--- src/rtl/clock_set_ctrl.sv ---
`default_nettype none
// ============================================================================
// clock_set_ctrl : front-panel button conditioning and edit-mode controller
//                  for the clock/calendar counter.
// Revision 1.0
// ============================================================================
module clock_set_ctrl #(
    parameter logic [19:0] DEBOUNCE_CYCLES = 20'd999_999,
    parameter logic [24:0] BLINK_HALF      = 25'd12_499_999,
    parameter logic [25:0] REPEAT_DELAY    = 26'd24_999_999,
    parameter logic [22:0] REPEAT_PERIOD   = 23'd4_999_999,
    parameter logic [3:0]  TIMEOUT_S       = 4'd10
) (
    input  logic       clk,
    input  logic       rst_n,
    input  logic       i_butt_change,
    input  logic       i_butt_increase,
    input  logic       i_butt_decrease,
    input  logic       i_sw_mode,
    input  logic       i_tick_1s,
    output logic       o_edit_active,
    output logic [2:0] o_field_sel,
    output logic       o_inc_pulse,
    output logic       o_dec_pulse,
    output logic [7:0] o_blank_mask
);

    localparam logic [1:0] c_ST_RUN = 2'd0;
    localparam logic [1:0] c_ST_F0  = 2'd1;
    localparam logic [1:0] c_ST_F1  = 2'd2;
    localparam logic [1:0] c_ST_F2  = 2'd3;

    // Button index: 0 change, 1 increase, 2 decrease.
    logic [2:0]  w_raw_n;
    logic [2:0]  w_acc;
    logic [2:0]  w_press;
    logic [1:0]  w_cmd;
    logic        w_both;

    logic [1:0]  r_state;
    logic [1:0]  w_state_nxt;
    logic        r_mode_s1, r_mode_s2, r_mode_s3;
    logic        w_mode_chg;
    logic [3:0]  r_sec;
    logic [24:0] r_blink_cnt;
    logic        r_blink_off;
    logic        w_edit, w_edit_nxt, w_timeout, w_cmd_ok, w_inc_go, w_dec_go;
    logic        w_blink_clr, w_blink_wrap, w_blink_off_nxt;
    logic [2:0]  w_field_nxt;
    logic [7:0]  w_mask_nxt;

    assign w_raw_n = {i_butt_decrease, i_butt_increase, i_butt_change};
    assign w_both  = w_acc[1] & w_acc[2];

    for (genvar gi = 0; gi < 3; gi++) begin : g_btn
        logic        r_s1, r_s2, r_lvl, r_evt;
        logic [19:0] r_cnt;
        always_ff @(posedge clk or negedge rst_n) begin
            if (!rst_n) begin
                r_s1  <= 1'b0;
                r_s2  <= 1'b0;
                r_lvl <= 1'b0;
                r_evt <= 1'b0;
                r_cnt <= '0;
            end else begin
                r_s1  <= ~w_raw_n[gi];
                r_s2  <= r_s1;
                r_evt <= 1'b0;
                if (r_s2 == r_lvl) begin
                    r_cnt <= '0;
                end else if (r_cnt == DEBOUNCE_CYCLES) begin
                    r_cnt <= '0;
                    r_lvl <= r_s2;
                    r_evt <= r_s2;
                end else begin
                    r_cnt <= r_cnt + 20'd1;
                end
            end
        end
        assign w_acc[gi]   = r_lvl;
        assign w_press[gi] = r_evt;
    end

    // Lock keeps a button held across a change press from acting on the new field.
    for (genvar gi = 0; gi < 2; gi++) begin : g_rep
        localparam int c_B = gi + 1;
        logic        r_lock, r_per, r_rep;
        logic [25:0] r_hold;
        logic [25:0] w_limit;
        assign w_limit = r_per ? {3'b000, REPEAT_PERIOD} : REPEAT_DELAY;
        always_ff @(posedge clk or negedge rst_n) begin
            if (!rst_n) begin
                r_lock <= 1'b0;
                r_per  <= 1'b0;
                r_rep  <= 1'b0;
                r_hold <= '0;
            end else begin
                if (!w_acc[c_B])
                    r_lock <= 1'b0;
                else if (w_press[0])
                    r_lock <= 1'b1;
                if (!w_acc[c_B] || w_both || r_lock || w_press[0]) begin
                    r_hold <= '0;
                    r_per  <= 1'b0;
                    r_rep  <= 1'b0;
                end else if (r_hold + 26'd1 == w_limit) begin
                    r_hold <= '0;
                    r_per  <= 1'b1;
                    r_rep  <= 1'b1;
                end else begin
                    r_hold <= r_hold + 26'd1;
                    r_rep  <= 1'b0;
                end
            end
        end
        assign w_cmd[gi] = (w_press[c_B] | r_rep) & ~w_both & ~r_lock;
    end

    always_ff @(posedge clk or negedge rst_n) begin
        if (!rst_n) begin
            r_mode_s1 <= 1'b0;
            r_mode_s2 <= 1'b0;
            r_mode_s3 <= 1'b0;
        end else begin
            r_mode_s1 <= i_sw_mode;
            r_mode_s2 <= r_mode_s1;
            r_mode_s3 <= r_mode_s2;
        end
    end

    assign w_mode_chg = r_mode_s2 ^ r_mode_s3;
    assign w_edit     = (r_state != c_ST_RUN);
    assign w_timeout  = w_edit & i_tick_1s & (r_sec + 4'd1 == TIMEOUT_S);
    assign w_cmd_ok   = w_edit & ~w_mode_chg & ~w_timeout & ~w_press[0];
    assign w_inc_go   = w_cmd_ok & w_cmd[0];
    assign w_dec_go   = w_cmd_ok & w_cmd[1];

    always_ff @(posedge clk or negedge rst_n) begin
        if (!rst_n) begin
            r_state       <= c_ST_RUN;
            o_edit_active <= 1'b0;
            o_field_sel   <= 3'd0;
            o_inc_pulse   <= 1'b0;
            o_dec_pulse   <= 1'b0;
            o_blank_mask  <= 8'h00;
        end else begin
            r_state       <= w_state_nxt;
            o_edit_active <= w_edit_nxt;
            o_field_sel   <= w_field_nxt;
            o_inc_pulse   <= w_inc_go;
            o_dec_pulse   <= w_dec_go;
            o_blank_mask  <= w_mask_nxt;
        end
    end

    always_comb begin
        w_state_nxt = r_state;
        if (w_edit && w_mode_chg)
            w_state_nxt = c_ST_RUN;
        else if (w_timeout)
            w_state_nxt = c_ST_RUN;
        else if (w_press[0])
            w_state_nxt = (r_state == c_ST_F2) ? c_ST_RUN : r_state + 2'd1;
    end

    assign w_edit_nxt      = (w_state_nxt != c_ST_RUN);
    assign w_blink_clr     = w_edit_nxt & ((w_state_nxt != r_state) | w_inc_go | w_dec_go);
    assign w_blink_wrap    = (r_blink_cnt == BLINK_HALF - 25'd1);
    assign w_blink_off_nxt = w_blink_clr ? 1'b0 : (w_blink_wrap ? ~r_blink_off : r_blink_off);

    always_ff @(posedge clk or negedge rst_n) begin
        if (!rst_n) begin
            r_blink_cnt <= '0;
            r_blink_off <= 1'b0;
            r_sec       <= '0;
        end else begin
            r_blink_off <= w_blink_off_nxt;
            if (w_blink_clr || w_blink_wrap)
                r_blink_cnt <= '0;
            else
                r_blink_cnt <= r_blink_cnt + 25'd1;
            if (!w_edit_nxt || (|w_press))
                r_sec <= '0;
            else if (w_edit && i_tick_1s)
                r_sec <= r_sec + 4'd1;
        end
    end

    always_comb begin
        case (w_state_nxt)
            c_ST_F0: w_field_nxt = r_mode_s2 ? 3'd4 : 3'd1;
            c_ST_F1: w_field_nxt = r_mode_s2 ? 3'd5 : 3'd2;
            c_ST_F2: w_field_nxt = r_mode_s2 ? 3'd6 : 3'd3;
            default: w_field_nxt = 3'd0;
        endcase
        w_mask_nxt = 8'h00;
        if (w_blink_off_nxt) begin
            case (w_field_nxt)
                3'd1, 3'd4: w_mask_nxt = 8'hC0;
                3'd2, 3'd5: w_mask_nxt = 8'h30;
                3'd3:       w_mask_nxt = 8'h0C;
                3'd6:       w_mask_nxt = 8'h0F;
                default:    w_mask_nxt = 8'h00;
            endcase
        end
    end

endmodule
`default_nettype wire

--- config.mk ---
export PLATFORM = ihp-sg13g2
export DESIGN_NAME = clock_set_ctrl
export DESIGN_NICKNAME = d
export VERILOG_FILES = /design/src/rtl/clock_set_ctrl.sv
export SDC_FILE = /design/constraint.sdc
export NUM_CORES = 1
export LEC_CHECK = 0
export BUFFER_PORTS_ARGS = -buffer_cell sg13g2_buf_2
export CORE_MARGIN = 20
export CORE_UTILIZATION = 50
export CTS_BUF_LIST = sg13g2_buf_4 sg13g2_buf_8
export DETAILED_ROUTE_END_ITERATION = 8
export PLACE_DENSITY = 0.73
export SETUP_SLACK_MARGIN = 0.2
export SLEW_MARGIN = 20
export SYNTH_ARGS = -nofsm -noshare
export SYNTH_HDL_FRONTEND = slang
export SYNTH_SLANG_ARGS = --single-unit
--- constraint.sdc ---
create_clock -name clk -period 2.4 [get_ports clk]
set_input_delay 0.36 -clock clk [delete_from_list [all_inputs] [get_ports clk]]
set_output_delay 0.36 -clock clk [all_outputs]
set_load 0.01 [all_outputs]
; ---- Word-level counts from Yosys, hierarchy flattened
; Index checks and enable logic that the tools add are counted.
; W data, S select, Z words.
[word_totals]
register_bits = 179
latchBits = 0
mem_bits_rw = 0
romBits = 0
out_inout_bits = 14
wordCells = 165
mem_count = 0
[classes]
n_addsub = 8
n_mul = 0
div_mod_pow = 0
order_cmp = 0
eq_ne = 23
shift = 0
n_mux = 44
n_bitwise = 31
reduce_logical = 24
[ops]
columns = op, n
row1 = $mux W20, 6
row2 = $mux W26, 4
row3 = $mux W25, 3
row4 = $add A20 B1 Y20 const B, 3
row5 = $eq A20 B20 Y1 const B, 3
row6 = $add A26 B1 Y26 const B, 2
row7 = $eq A26 B25 Y1, 2
row8 = $pmux W8 S4, 1
row9 = $add A25 B1 Y25 const B, 1
row10 = $eq A25 B24 Y1 const B, 1
row11 = $mux W1, 19
row12 = $and A1 B1 Y1, 13
row13 = $not A1 Y1, 13
row14 = $reduce_bool A2 Y1, 5
row15 = $eq A3 B3 Y1 const B, 3
row16 = $mux W3, 3
row17 = $pmux W3 S3, 1
row18 = $logic_or A1 B1 Y1, 8
row19 = $mux W2, 4
row20 = $mux W4, 2
row21 = $mux W8, 1
row22 = $eq A2 B2 Y1 const B, 3
row23 = $eq A3 B2 Y1 const B, 2
row24 = $reduce_and A2 Y1, 3
row25 = 14 further kinds, 24

; ---- Logic depth before layout (Yosys ltp)
; Gate-level depths: netlist (run 1).
[depth]
word_depth = 12
mapped_depth = 12
ltp_nobuf = 7

; ---- Worst setup path before layout (run 1)
; Ideal clock, no wire load.
[synth_timing]
kind = reg2reg
start = register g_rep[0].r_hold[8]
end = register g_rep[0].r_hold[11]
setup_time_ns = 0.123
arrival_time_ns = 1.556
required_time_ns = 2.277
slack_ns = 0.721
path_stages_with_launch = 12
synth_period_minus_slack_ns = 1.679
cell_sequence = dfrbpq_1 buf_16 nand4_1 buf_4 nor4_2 nand4_1 a221oi_1 buf_4 and2_2 buf_8 buf_16 o21ai_1
[synth_via]
elab_chain_len = 4
[synth_rtl]
columns = element, line_no
row1 = from (decl), 88  ; logic [25:0] r_hold;
row2 = from (signal assigned), 111  ; r_hold <= r_hold + 26'd1;
row3 = $add A26 B1 Y26 (*), "106, 111"
row4 = $eq A26 B25 Y1, 106  ; end else if (r_hold + 26'd1 == w_limit) begin
row5 = $mux W26 (*), 106
row6 = $mux W26 (*), 102  ; if (!w_acc[c_B] || w_both || r_lock || w_press[0]) begin
; Every way passes the cells marked *; elsewhere a longest branch is shown, timed or not.
; A chain may end at the register's enable or synchronous reset.

; ---- Worst setup path after layout (run 1)
[layout_timing]
start = register g_rep[0].r_hold[8]
end = register g_rep[0].r_hold[8]
; The elaborated chain is that of the path after synthesis.

==> results of run 1 <==
[power groups by stage]
stage	logic (mW)	registers, mW	clock network [mW]
after floorplan	0.0392	4.01	0
after global placement	0.102	4.01	0
after detailed placement	0.104	4.01	0
after CTS	0.104	3.98	2.39
after global routing	0.116	3.98	2.52
final	0.101	3.98	2.36
[state kept, by name, indices dropped and copies added, names as in the netlist, 2 cells and up]
signal	flops
o_blank_mask	4
g_rep.r_lock	2
g_rep.r_rep	2
g_btn.r_lvl	3
g_btn.r_cnt	60
g_rep.r_hold	52
g_rep.r_per	2
r_state	2
o_field_sel	3
r_blink_cnt	25
g_btn.r_s2	3
g_btn.r_evt	3
r_sec	4
g_btn.r_s1	3
[area by class of cell]
class | count | area, µm²
Multi-Input combinational cell | 698 | 7130
Timing Repair Buffer | 84 | 650
Clock inverter | 15 | 81.6
Sequential cell | 175 | 8570
Inverter | 42 | 229
Clock buffer | 49 | 1160
Fill cell | 1746 | 14600
[cells in the mapped netlist, types with 33 or more instances]
master	instances	area, µm²
nand4_1	48	523
a21oi_1	35	318
buf_1	62	450
dfrbpq_1	175	8570
nor2_1	140	1020
nand3_1	42	381
nand2_1	89	646
o21ai_1	36	327
xor2_1	60	871
inv_1	42	229
nor4_1	33	359
xnor2_1	75	1090
[final timing paths]
kind,startpoint,slack (ns),endpoint
worst max-delay path,g_rep[0].r_hold[8]$_DFF_PN0_,0.41,g_rep[0].r_hold[8]$_DFF_PN0_
worst max register to register,g_rep[0].r_hold[8]$_DFF_PN0_,0.41,g_rep[0].r_hold[8]$_DFF_PN0_
worst min-delay path,i_sw_mode,0.15,r_mode_s1$_DFF_PN0_
worst min register to register,g_btn[0].r_s1$_DFF_PN0_,0.19,g_btn[0].r_s2$_DFF_PN0_
min in group asynchronous,rst_n,0.32,g_btn[0].r_cnt[16]$_DFF_PN0_
max in group asynchronous,rst_n,1.37,g_btn[1].r_cnt[17]$_DFF_PN0_
[critical path: stages, from the launching register on]
cell,delay [ns]
dfrbpq_1,0.25
nand4_1,0.29
nor4_1,0.32
xnor2_1,0.22
a21o_1,0.25
and2_2,0.20
buf_1,0.21
a221oi_1,0.12
[cell families after synthesis]
logic type | count (synthesis) | share of synthesized area, %
XOR/XNOR | 135 | 11.8
multiplexers | 3 | 0.326
buffers and inverters | 121 | 5.85
AO/OA/AOI/OAI | 96 | 5.88
AND/OR/NAND/NOR | 464 | 24.8
flip-flops | 175 | 51.4
[per-layer routing]
metal   wire (µm)  vias to the layer above  track usage (%)
Metal5          0                        -                0
Metal4        639                        0                0
Metal3      10600                      126             10.8
Metal2      13200                     3004             16.5
Metal1          -                     3594                -
[metrics by stage]
| stage | power [mW] | cell area (µm²) | hold slack, ns | worst slack, ns | instances |
|---|---|---|---|---|---|
| finish | 6.44 | 17800 | 0.147 | 0.411 | 1063 |
| global route | 6.61 | 17800 | 0.0997 | 0.261 | 1063 |
| CTS | 6.47 | 17800 | 0.125 | 0.437 | 1063 |
| detailed placement | 4.12 | 16600 | 0.186 | 0.449 | 999 |
| global placement | 4.11 | 16600 | 0.185 | 0.519 | 999 |
| floorplan | 4.05 | 16700 | 0.184 | 0.721 | 994 |
==> results.cfg, run 1 <==
[outcome]
status = complete, but fails checks
violations = max-fanout violations

[clocking]
clk_pin_slew_worst_paths_ns = 0.03
cts_buffers = 49
cts_max_level = 5
cts_root_buffer = buf_8
clock_latency_ns = 0.31
cts_resized = 0
ctsHoldBuffers = 0
cts_setup_buffers = 0
clock_path_buffers = 3
cts_sinks = 175
tritoncts = done

[timing]
drv_slew = 0
hold_violations = 0
slew_headroom_pct = 69.2
rsz0062_at_grt = no
skew_ns = 0.0153
fin_tns_setup_ns = 0
drv_fanout = 1
worst_pin_slew_ns = 0.771
final-setup-viol-count = 0
finalCritPeriodShare_pct = 82.9
finalCriticalPeriod_ns = 1.99
clock.fmax_mhz = 503

[hold_path]
holdPathStages = 1
hp-class = input pin to flop

[drt]
viasPerCell = 6.33
wl_per_cell_um = 23.0
detail-route-antenna-nets = 0
firstDrtPassIters = 4
vias = 6724
initialDrtViolationCount = 283
drt_drc_violations_left = 0
routed_wl_um = 24400

[logic_synthesis]
ys_seq_area_share_pct = 51.4
synth_warnings = 1
synth_nets = 1001
syn_inst = 994
synth_cell_types = 35
syn_area_per_cell_um2 = 16.8
ys_seq_elements = 175
synth-main-ff-cell = dfrbpq_1
synth_area_um2 = 16700

[layout]
layout_common_cells = dfrbpq_1, nor2_1, nand2_1
syn2layout_area_growth_pct = 6.83
finish.utilization_pct = 55.0
n_antenna_cell = 0
layout.nets = 1057
drive_gt1_share_pct = 7.34
layout.cells.most_common = dfrbpq_1

[floorplanning]
dieHeight_um = 223
die_area_um2 = 49600
rows = 47
coreArea_um2 = 32400
start_util_pct = 51.5
ios = 21
die_x_um = 223
taps = 0

[critical_path]
reg2regPathDepth = 7
end_kind = flop
crit_path_start_kind = flop
cp.arrival_ns = 2.15
path_max_fanout = 8
crit_type = flop to flop
cp.required_ns = 2.56

[power_and_ir_drop]
cell_internal_pwr_mw = 5.51
power_density_nw_per_um2 = 362
leakagePower_nw = 999
clockPowerShare_pct = 36.7
combPwrFrac_pct = 1.6
vdd_drop_max_mv = 6.23
p_seq_share_pct = 61.8
p_switching_mw = 0.933
swShare_pct = 14.5

[job]
cap_violations = 0

[grt]
antenna_found_initial = 0
grt_pass1_wl_um = 40400
grt.overflow.total = 0
grt_max_degree = 17
grt_pass1_vias = 6870
grtUsageTotal_pct = 6.69

[place]
portBuffers = 20
gp_congestion = 0.472
post-dp-hpwl_um = 17800
No activity file was read; power rests on OpenSTA's default activity.
==> inputs of run 2 (changes only) <==
Clock period 2.4 ns to 1.9 ns, I/O delays scaled along.
==> results.cfg, run 2 (same netlist as run 1, synthesis figures left out) <==
[drt]
drt_drc_violations_left = 0
drt-metal2-wl_um = 13500
routed_wl_um = 25000
vias = 6923
firstDrtPassIters = 6
initialDrtViolationCount = 334
wl_per_cell_um = 22.8
highest_layer = Metal5
dr_wl_metal4_um = 453
detail-route-antenna-nets = 0
metal3_length_um = 11100
viasPerCell = 6.31

[timing]
hold_violations = 0
worst_slack_ns = 0.261
finalCritPeriodShare_pct = 86.3
rsz0062_at_grt = yes
skew_ns = 0.00966
fin_tns_setup_ns = 0
final-setup-viol-count = 0
drv_fanout = 1
slew_headroom_pct = 81.1
drv_slew = 0
clock.fmax_mhz = 610
hold_ws_ns = 0.0747
worst_pin_slew_ns = 0.475
finalCriticalPeriod_ns = 1.64

[clocking]
clk_pin_slew_worst_paths_ns = 0.03
cts_sinks = 175
ctsHoldBuffers = 0
clock_path_buffers = 3
tritoncts = done
cts_root_buffer = buf_8
clock_latency_ns = 0.31
cts_max_level = 5
cts_buffers = 49

[layout]
layout.nets = 1091
largest_reg_flops = 60
top_register = g_btn.r_cnt
n_antenna_cell = 0
layout_common_cells = dfrbpq_1, nor2_1, nand2_1
finish.utilization_pct = 56.1
layout.cells.most_common = dfrbpq_1
syn2layout_area_growth_pct = 9.11
top_regs = g_btn.r_cnt (60), g_rep.r_hold (52), r_blink_cnt (25)
drive_gt1_share_pct = 9.39

[critical_path]
crit_chain = nand4_1 > buf_1 > or4_1 > buf_1 > nor4_1 > nand2b_1 > a221oi_1 > or2_1
cp.arrival_ns = 1.83
worstReg2RegEnd = g_rep[0].r_hold[22]$_DFF_PN0_
end_kind = flop
cpPeakStageDelay_ns = 0.26
cp.depth = 8
crit_type = flop to flop
path_max_fanout = 6
crit_path_start_kind = flop
crit_top_cell = buf_1
crit_buf_inv = 2
r2r_setup_slack_ns = 0.26
reg2regPathDepth = 8
crit_slowest_cell = nor4_1
rr_startpoint = g_rep[0].r_hold[2]$_DFF_PN0_
critPathTopFamily = simple AND/OR/NAND/NOR gates
cp.required_ns = 2.09

[power_and_ir_drop]
p_switching_mw = 1.20
swShare_pct = 14.7
cell_internal_pwr_mw = 6.96
power.total_mw = 8.17
combPwrFrac_pct = 1.6
clockPowerShare_pct = 36.8
p_seq_share_pct = 61.5
vdd_drop_max_mv = 5.04
power_density_nw_per_um2 = 449
leakagePower_nw = 985

[grt]
grt_pass1_wl_um = 41500
grt_max_degree = 17
antenna_found_initial = 0
grt_pass1_vias = 7119
grt.overflow.total = 0
grtUsageTotal_pct = 6.84

[outcome]
violations = max-fanout violations
status = complete, but fails checks

[place]
portBuffers = 20
post-dp-hpwl_um = 17900
pre_cts_ws_ns = 0.0929
gp_congestion = 0.471

[hold_path]
worstHoldStart = i_sw_mode
holdPathStages = 1
holdPathEnd = r_mode_s1$_DFF_PN0_
hp-class = input pin to flop

[floorplanning]
ios = 21
taps = 0
coreArea_um2 = 32400
start_util_pct = 51.5
die_x_um = 223
die_area_um2 = 49600
rows = 47
dieHeight_um = 223

[job]
cap_violations = 0
[run 2: cell types whose count changed in the layout (fill, tap and decap cells not counted), sizes merged]
cell	before	now
buf	133	167
[run 2: stage by stage]
stage / cells / instance area (µm²)
finish: 1097 / 18200
global route: 1097 / 18200
CTS: 1088 / 18000
detailed placement: 1018 / 16800
global placement: 1018 / 16800
floorplan: 994 / 16700
[run 2: timing repair]
item,in CTS,in global routing
gates resized for setup,1,16
pin swaps,4,8
setup buffers,6,9
setup endpoints to repair,22,39
[run 2: power by group through the flow]
stage	clock (mW)	sequential (mW)	combinational [mW]
floorplan	0	5.07	0.0495
global placement	0	5.07	0.132
detailed placement	0	5.07	0.135
CTS	3.04	5.03	0.136
global route	3.21	5.03	0.151
finish	3.01	5.03	0.132
[run 2: worst max-delay path by stage]
stage / start / to / slack [ns]
floorplan: g_rep[0].r_hold[8]$_DFF_PN0_ / g_rep[0].r_hold[11]$_DFF_PN0_ / 0.22
global placement: g_rep[1].r_hold[0]$_DFF_PN0_ / g_rep[1].r_hold[12]$_DFF_PN0_ / 0.13
detailed placement: g_rep[1].r_hold[0]$_DFF_PN0_ / g_rep[1].r_hold[14]$_DFF_PN0_ / 0.09
CTS: g_rep[0].r_hold[2]$_DFF_PN0_ / g_rep[0].r_hold[1]$_DFF_PN0_ / 0.21
global route: g_rep[0].r_hold[9]$_DFF_PN0_ / g_rep[0].r_hold[2]$_DFF_PN0_ / 0.11
finish: g_rep[0].r_hold[2]$_DFF_PN0_ / g_rep[0].r_hold[22]$_DFF_PN0_ / 0.26
[run 2: layout make-up]
cell class	count	area, µm²
Multi-Input combinational cell	698	7190
Fill cell	1697	14200
Clock buffer	49	1160
Sequential cell	175	8580
Inverter	42	229
Timing Repair Buffer	118	962
Clock inverter	15	81.6
[run 2: per-layer routing]
layer / GRT usage (%) / vias up
Metal5: 0 / -
Metal4: 0 / 2
Metal3: 11.3 / 97
Metal2: 16.6 / 3152
Metal1: - / 3672
==> inputs of run 3 (changes only) <==
Settings changed: CTS_BUF_LIST sg13g2_buf_4 sg13g2_buf_8 to unset.
==> results.cfg, run 3 (same netlist as run 1, synthesis figures left out) <==
[grt]
use_metal3_pct = 11.3
metal4_usage_pct = 0.0179
grt_pass1_vias = 7158
grt_max_degree = 17
grt.overflow.total = 0
top_usage_layer = Metal2
antenna_found_initial = 0
grtUsagemetal2_pct = 16.7
grtUsageTotal_pct = 6.88
grt_pass1_wl_um = 41700

[drt]
vias = 6981
drt_drc_violations_left = 0
initialDrtViolationCount = 434
viasPerCell = 6.33
routed_wl_um = 25200
detail-route-antenna-nets = 0
firstDrtPassIters = 4
wl_per_cell_um = 22.9

[outcome]
status = complete, but fails checks
violations = max-fanout violations

[power_and_ir_drop]
cell_internal_pwr_mw = 7.57
p_switching_mw = 1.29
power.total_mw = 8.87
p_seq_share_pct = 56.7
clockPowerShare_pct = 41.8
vdd_drop_max_mv = 6.48
leakagePower_nw = 974
combPwrFrac_pct = 1.5
swShare_pct = 14.6
power_density_nw_per_um2 = 477

[layout]
n_antenna_cell = 0
layout.nets = 1096
top_regs = g_btn.r_cnt (60), g_rep.r_hold (52), r_blink_cnt (25)
largest_reg_flops = 60
syn2layout_area_growth_pct = 11.5
finish.utilization_pct = 57.4
drive_gt1_share_pct = 9.26
layout.cells.most_common = dfrbpq_1
layout_common_cells = dfrbpq_1, nor2_1, nand2_1
final_area_um2 = 18600
top_register = g_btn.r_cnt

[floorplanning]
rows = 47
die_area_um2 = 49600
die_x_um = 223
taps = 0
coreArea_um2 = 32400
ios = 21
dieHeight_um = 223
start_util_pct = 51.5

[critical_path]
crit_top_cell = buf_2
path_max_fanout = 8
cp.arrival_ns = 1.92
crit_path_start_kind = flop
cp.required_ns = 2.14
cpPeakStageDelay_ns = 0.22
r2r_setup_slack_ns = 0.22
crit_slowest_cell = dfrbpq_1
crit_type = flop to flop
end_kind = flop
crit_chain = nand4_1 > buf_1 > nor4_1 > buf_2 > mux2_1 > a221oi_1 > nor3_1 > buf_2 > buf_2 > a21oi_1

[timing]
drv_slew = 0
rsz0062_at_grt = yes
hold_violations = 0
slew_headroom_pct = 81.0
drv_fanout = 1
clock.fmax_mhz = 596
worst_pin_slew_ns = 0.478
fin_tns_setup_ns = 0
finalCriticalPeriod_ns = 1.68
worst_slack_ns = 0.222
skew_ns = 0.00781
final-setup-viol-count = 0
finalCritPeriodShare_pct = 88.3

[clocking]
clk_pin_slew_worst_paths_ns = 0.03
cts_buffers = 49
clock_path_buffers = 3
tritoncts = done
cts_sinks = 175
cts_root_buffer = buf_8
cts_max_level = 5
clock_latency_ns = 0.37

[place]
portBuffers = 20
pre_cts_ws_ns = 0.0929
gp_congestion = 0.471
post-dp-hpwl_um = 17900
place_area_um2 = 16800

[hold_path]
hp-class = input pin to flop

[job]
cap_violations = 0
==> run 3: changes by cell type in the layout (fill, tap and decap cells not counted), sizes merged <==
cell / change
buf: +3
dlygate4sd3: +2
==> run 3: what timing repair did <==
item / in CTS / in global routing
hold endpoints to repair: 1 / 1
pin swaps: 4 / 10
setup buffers: 6 / 12
setup endpoints to repair: 23 / 39
hold buffers: 1 / 1
gates resized for setup: 1 / 16
==> run 3: per-layer routing <==
metal / part of all wire (%) / wire length (µm)
Metal5: 0.12 / 30
Metal2: 53 / 13400
Metal4: 3.0 / 750
Metal3: 44 / 11000
==> run 3: area by class of cell <==
class | count | area [µm²]
Clock buffer | 49 | 1500
Timing Repair Buffer | 123 | 1020
Clock inverter | 15 | 81.6
Inverter | 42 | 229
Sequential cell | 175 | 8580
Fill cell | 1652 | 13800
Multi-Input combinational cell | 698 | 7180
==> run 3: worst paths after layout <==
| kind | from | endpoint | cells after the start |
|---|---|---|---|
| min | i_butt_change | g_btn[0].r_s1$_DFF_PN0_ | 2 |
| max | g_rep[1].r_hold[3]$_DFF_PN0_ | g_rep[1].r_hold[14]$_DFF_PN0_ | 10 |
| min in group asynchronous | rst_n | g_btn[1].r_cnt[2]$_DFF_PN0_ | 1 |
| min reg2reg | g_btn[1].r_s1$_DFF_PN0_ | g_btn[1].r_s2$_DFF_PN0_ | 0 |
| max reg2reg | g_rep[1].r_hold[3]$_DFF_PN0_ | g_rep[1].r_hold[14]$_DFF_PN0_ | 10 |
| max in group asynchronous | rst_n | g_rep[1].r_hold[3]$_DFF_PN0_ | 4 |
==> run 3: metrics by stage <==
| step | std cells | hold slack (ns) |
|---|---|---|
| 6_report | 1102 | 0.0350 |
| 5_1_grt | 1102 | 0.0152 |
| 4_1_cts | 1089 | 0.00456 |
| 3_5_place_dp | 1018 | 0.184 |
| 3_3_place_gp | 1018 | 0.184 |
| 2_1_floorplan | 994 | 0.184 |
==> run 3: critical path: cells and delay by family (launching register included) <==
kind | cells | cell delay [ns]
buf+inv | 4 | 0.48
compound gates | 2 | 0.29
simple gates | 3 | 0.40
mux | 1 | 0.16
flops | 1 | 0.22
==> run 3: power by group through the flow <==
stage               Clock [mW]  Combinational, mW  Sequential [mW]
floorplan                    0             0.0495             5.07
global placement             0              0.132             5.07
detailed placement           0              0.135             5.07
CTS                       3.75              0.137             5.03
global route              3.92              0.154             5.03
finish                    3.71              0.134             5.03
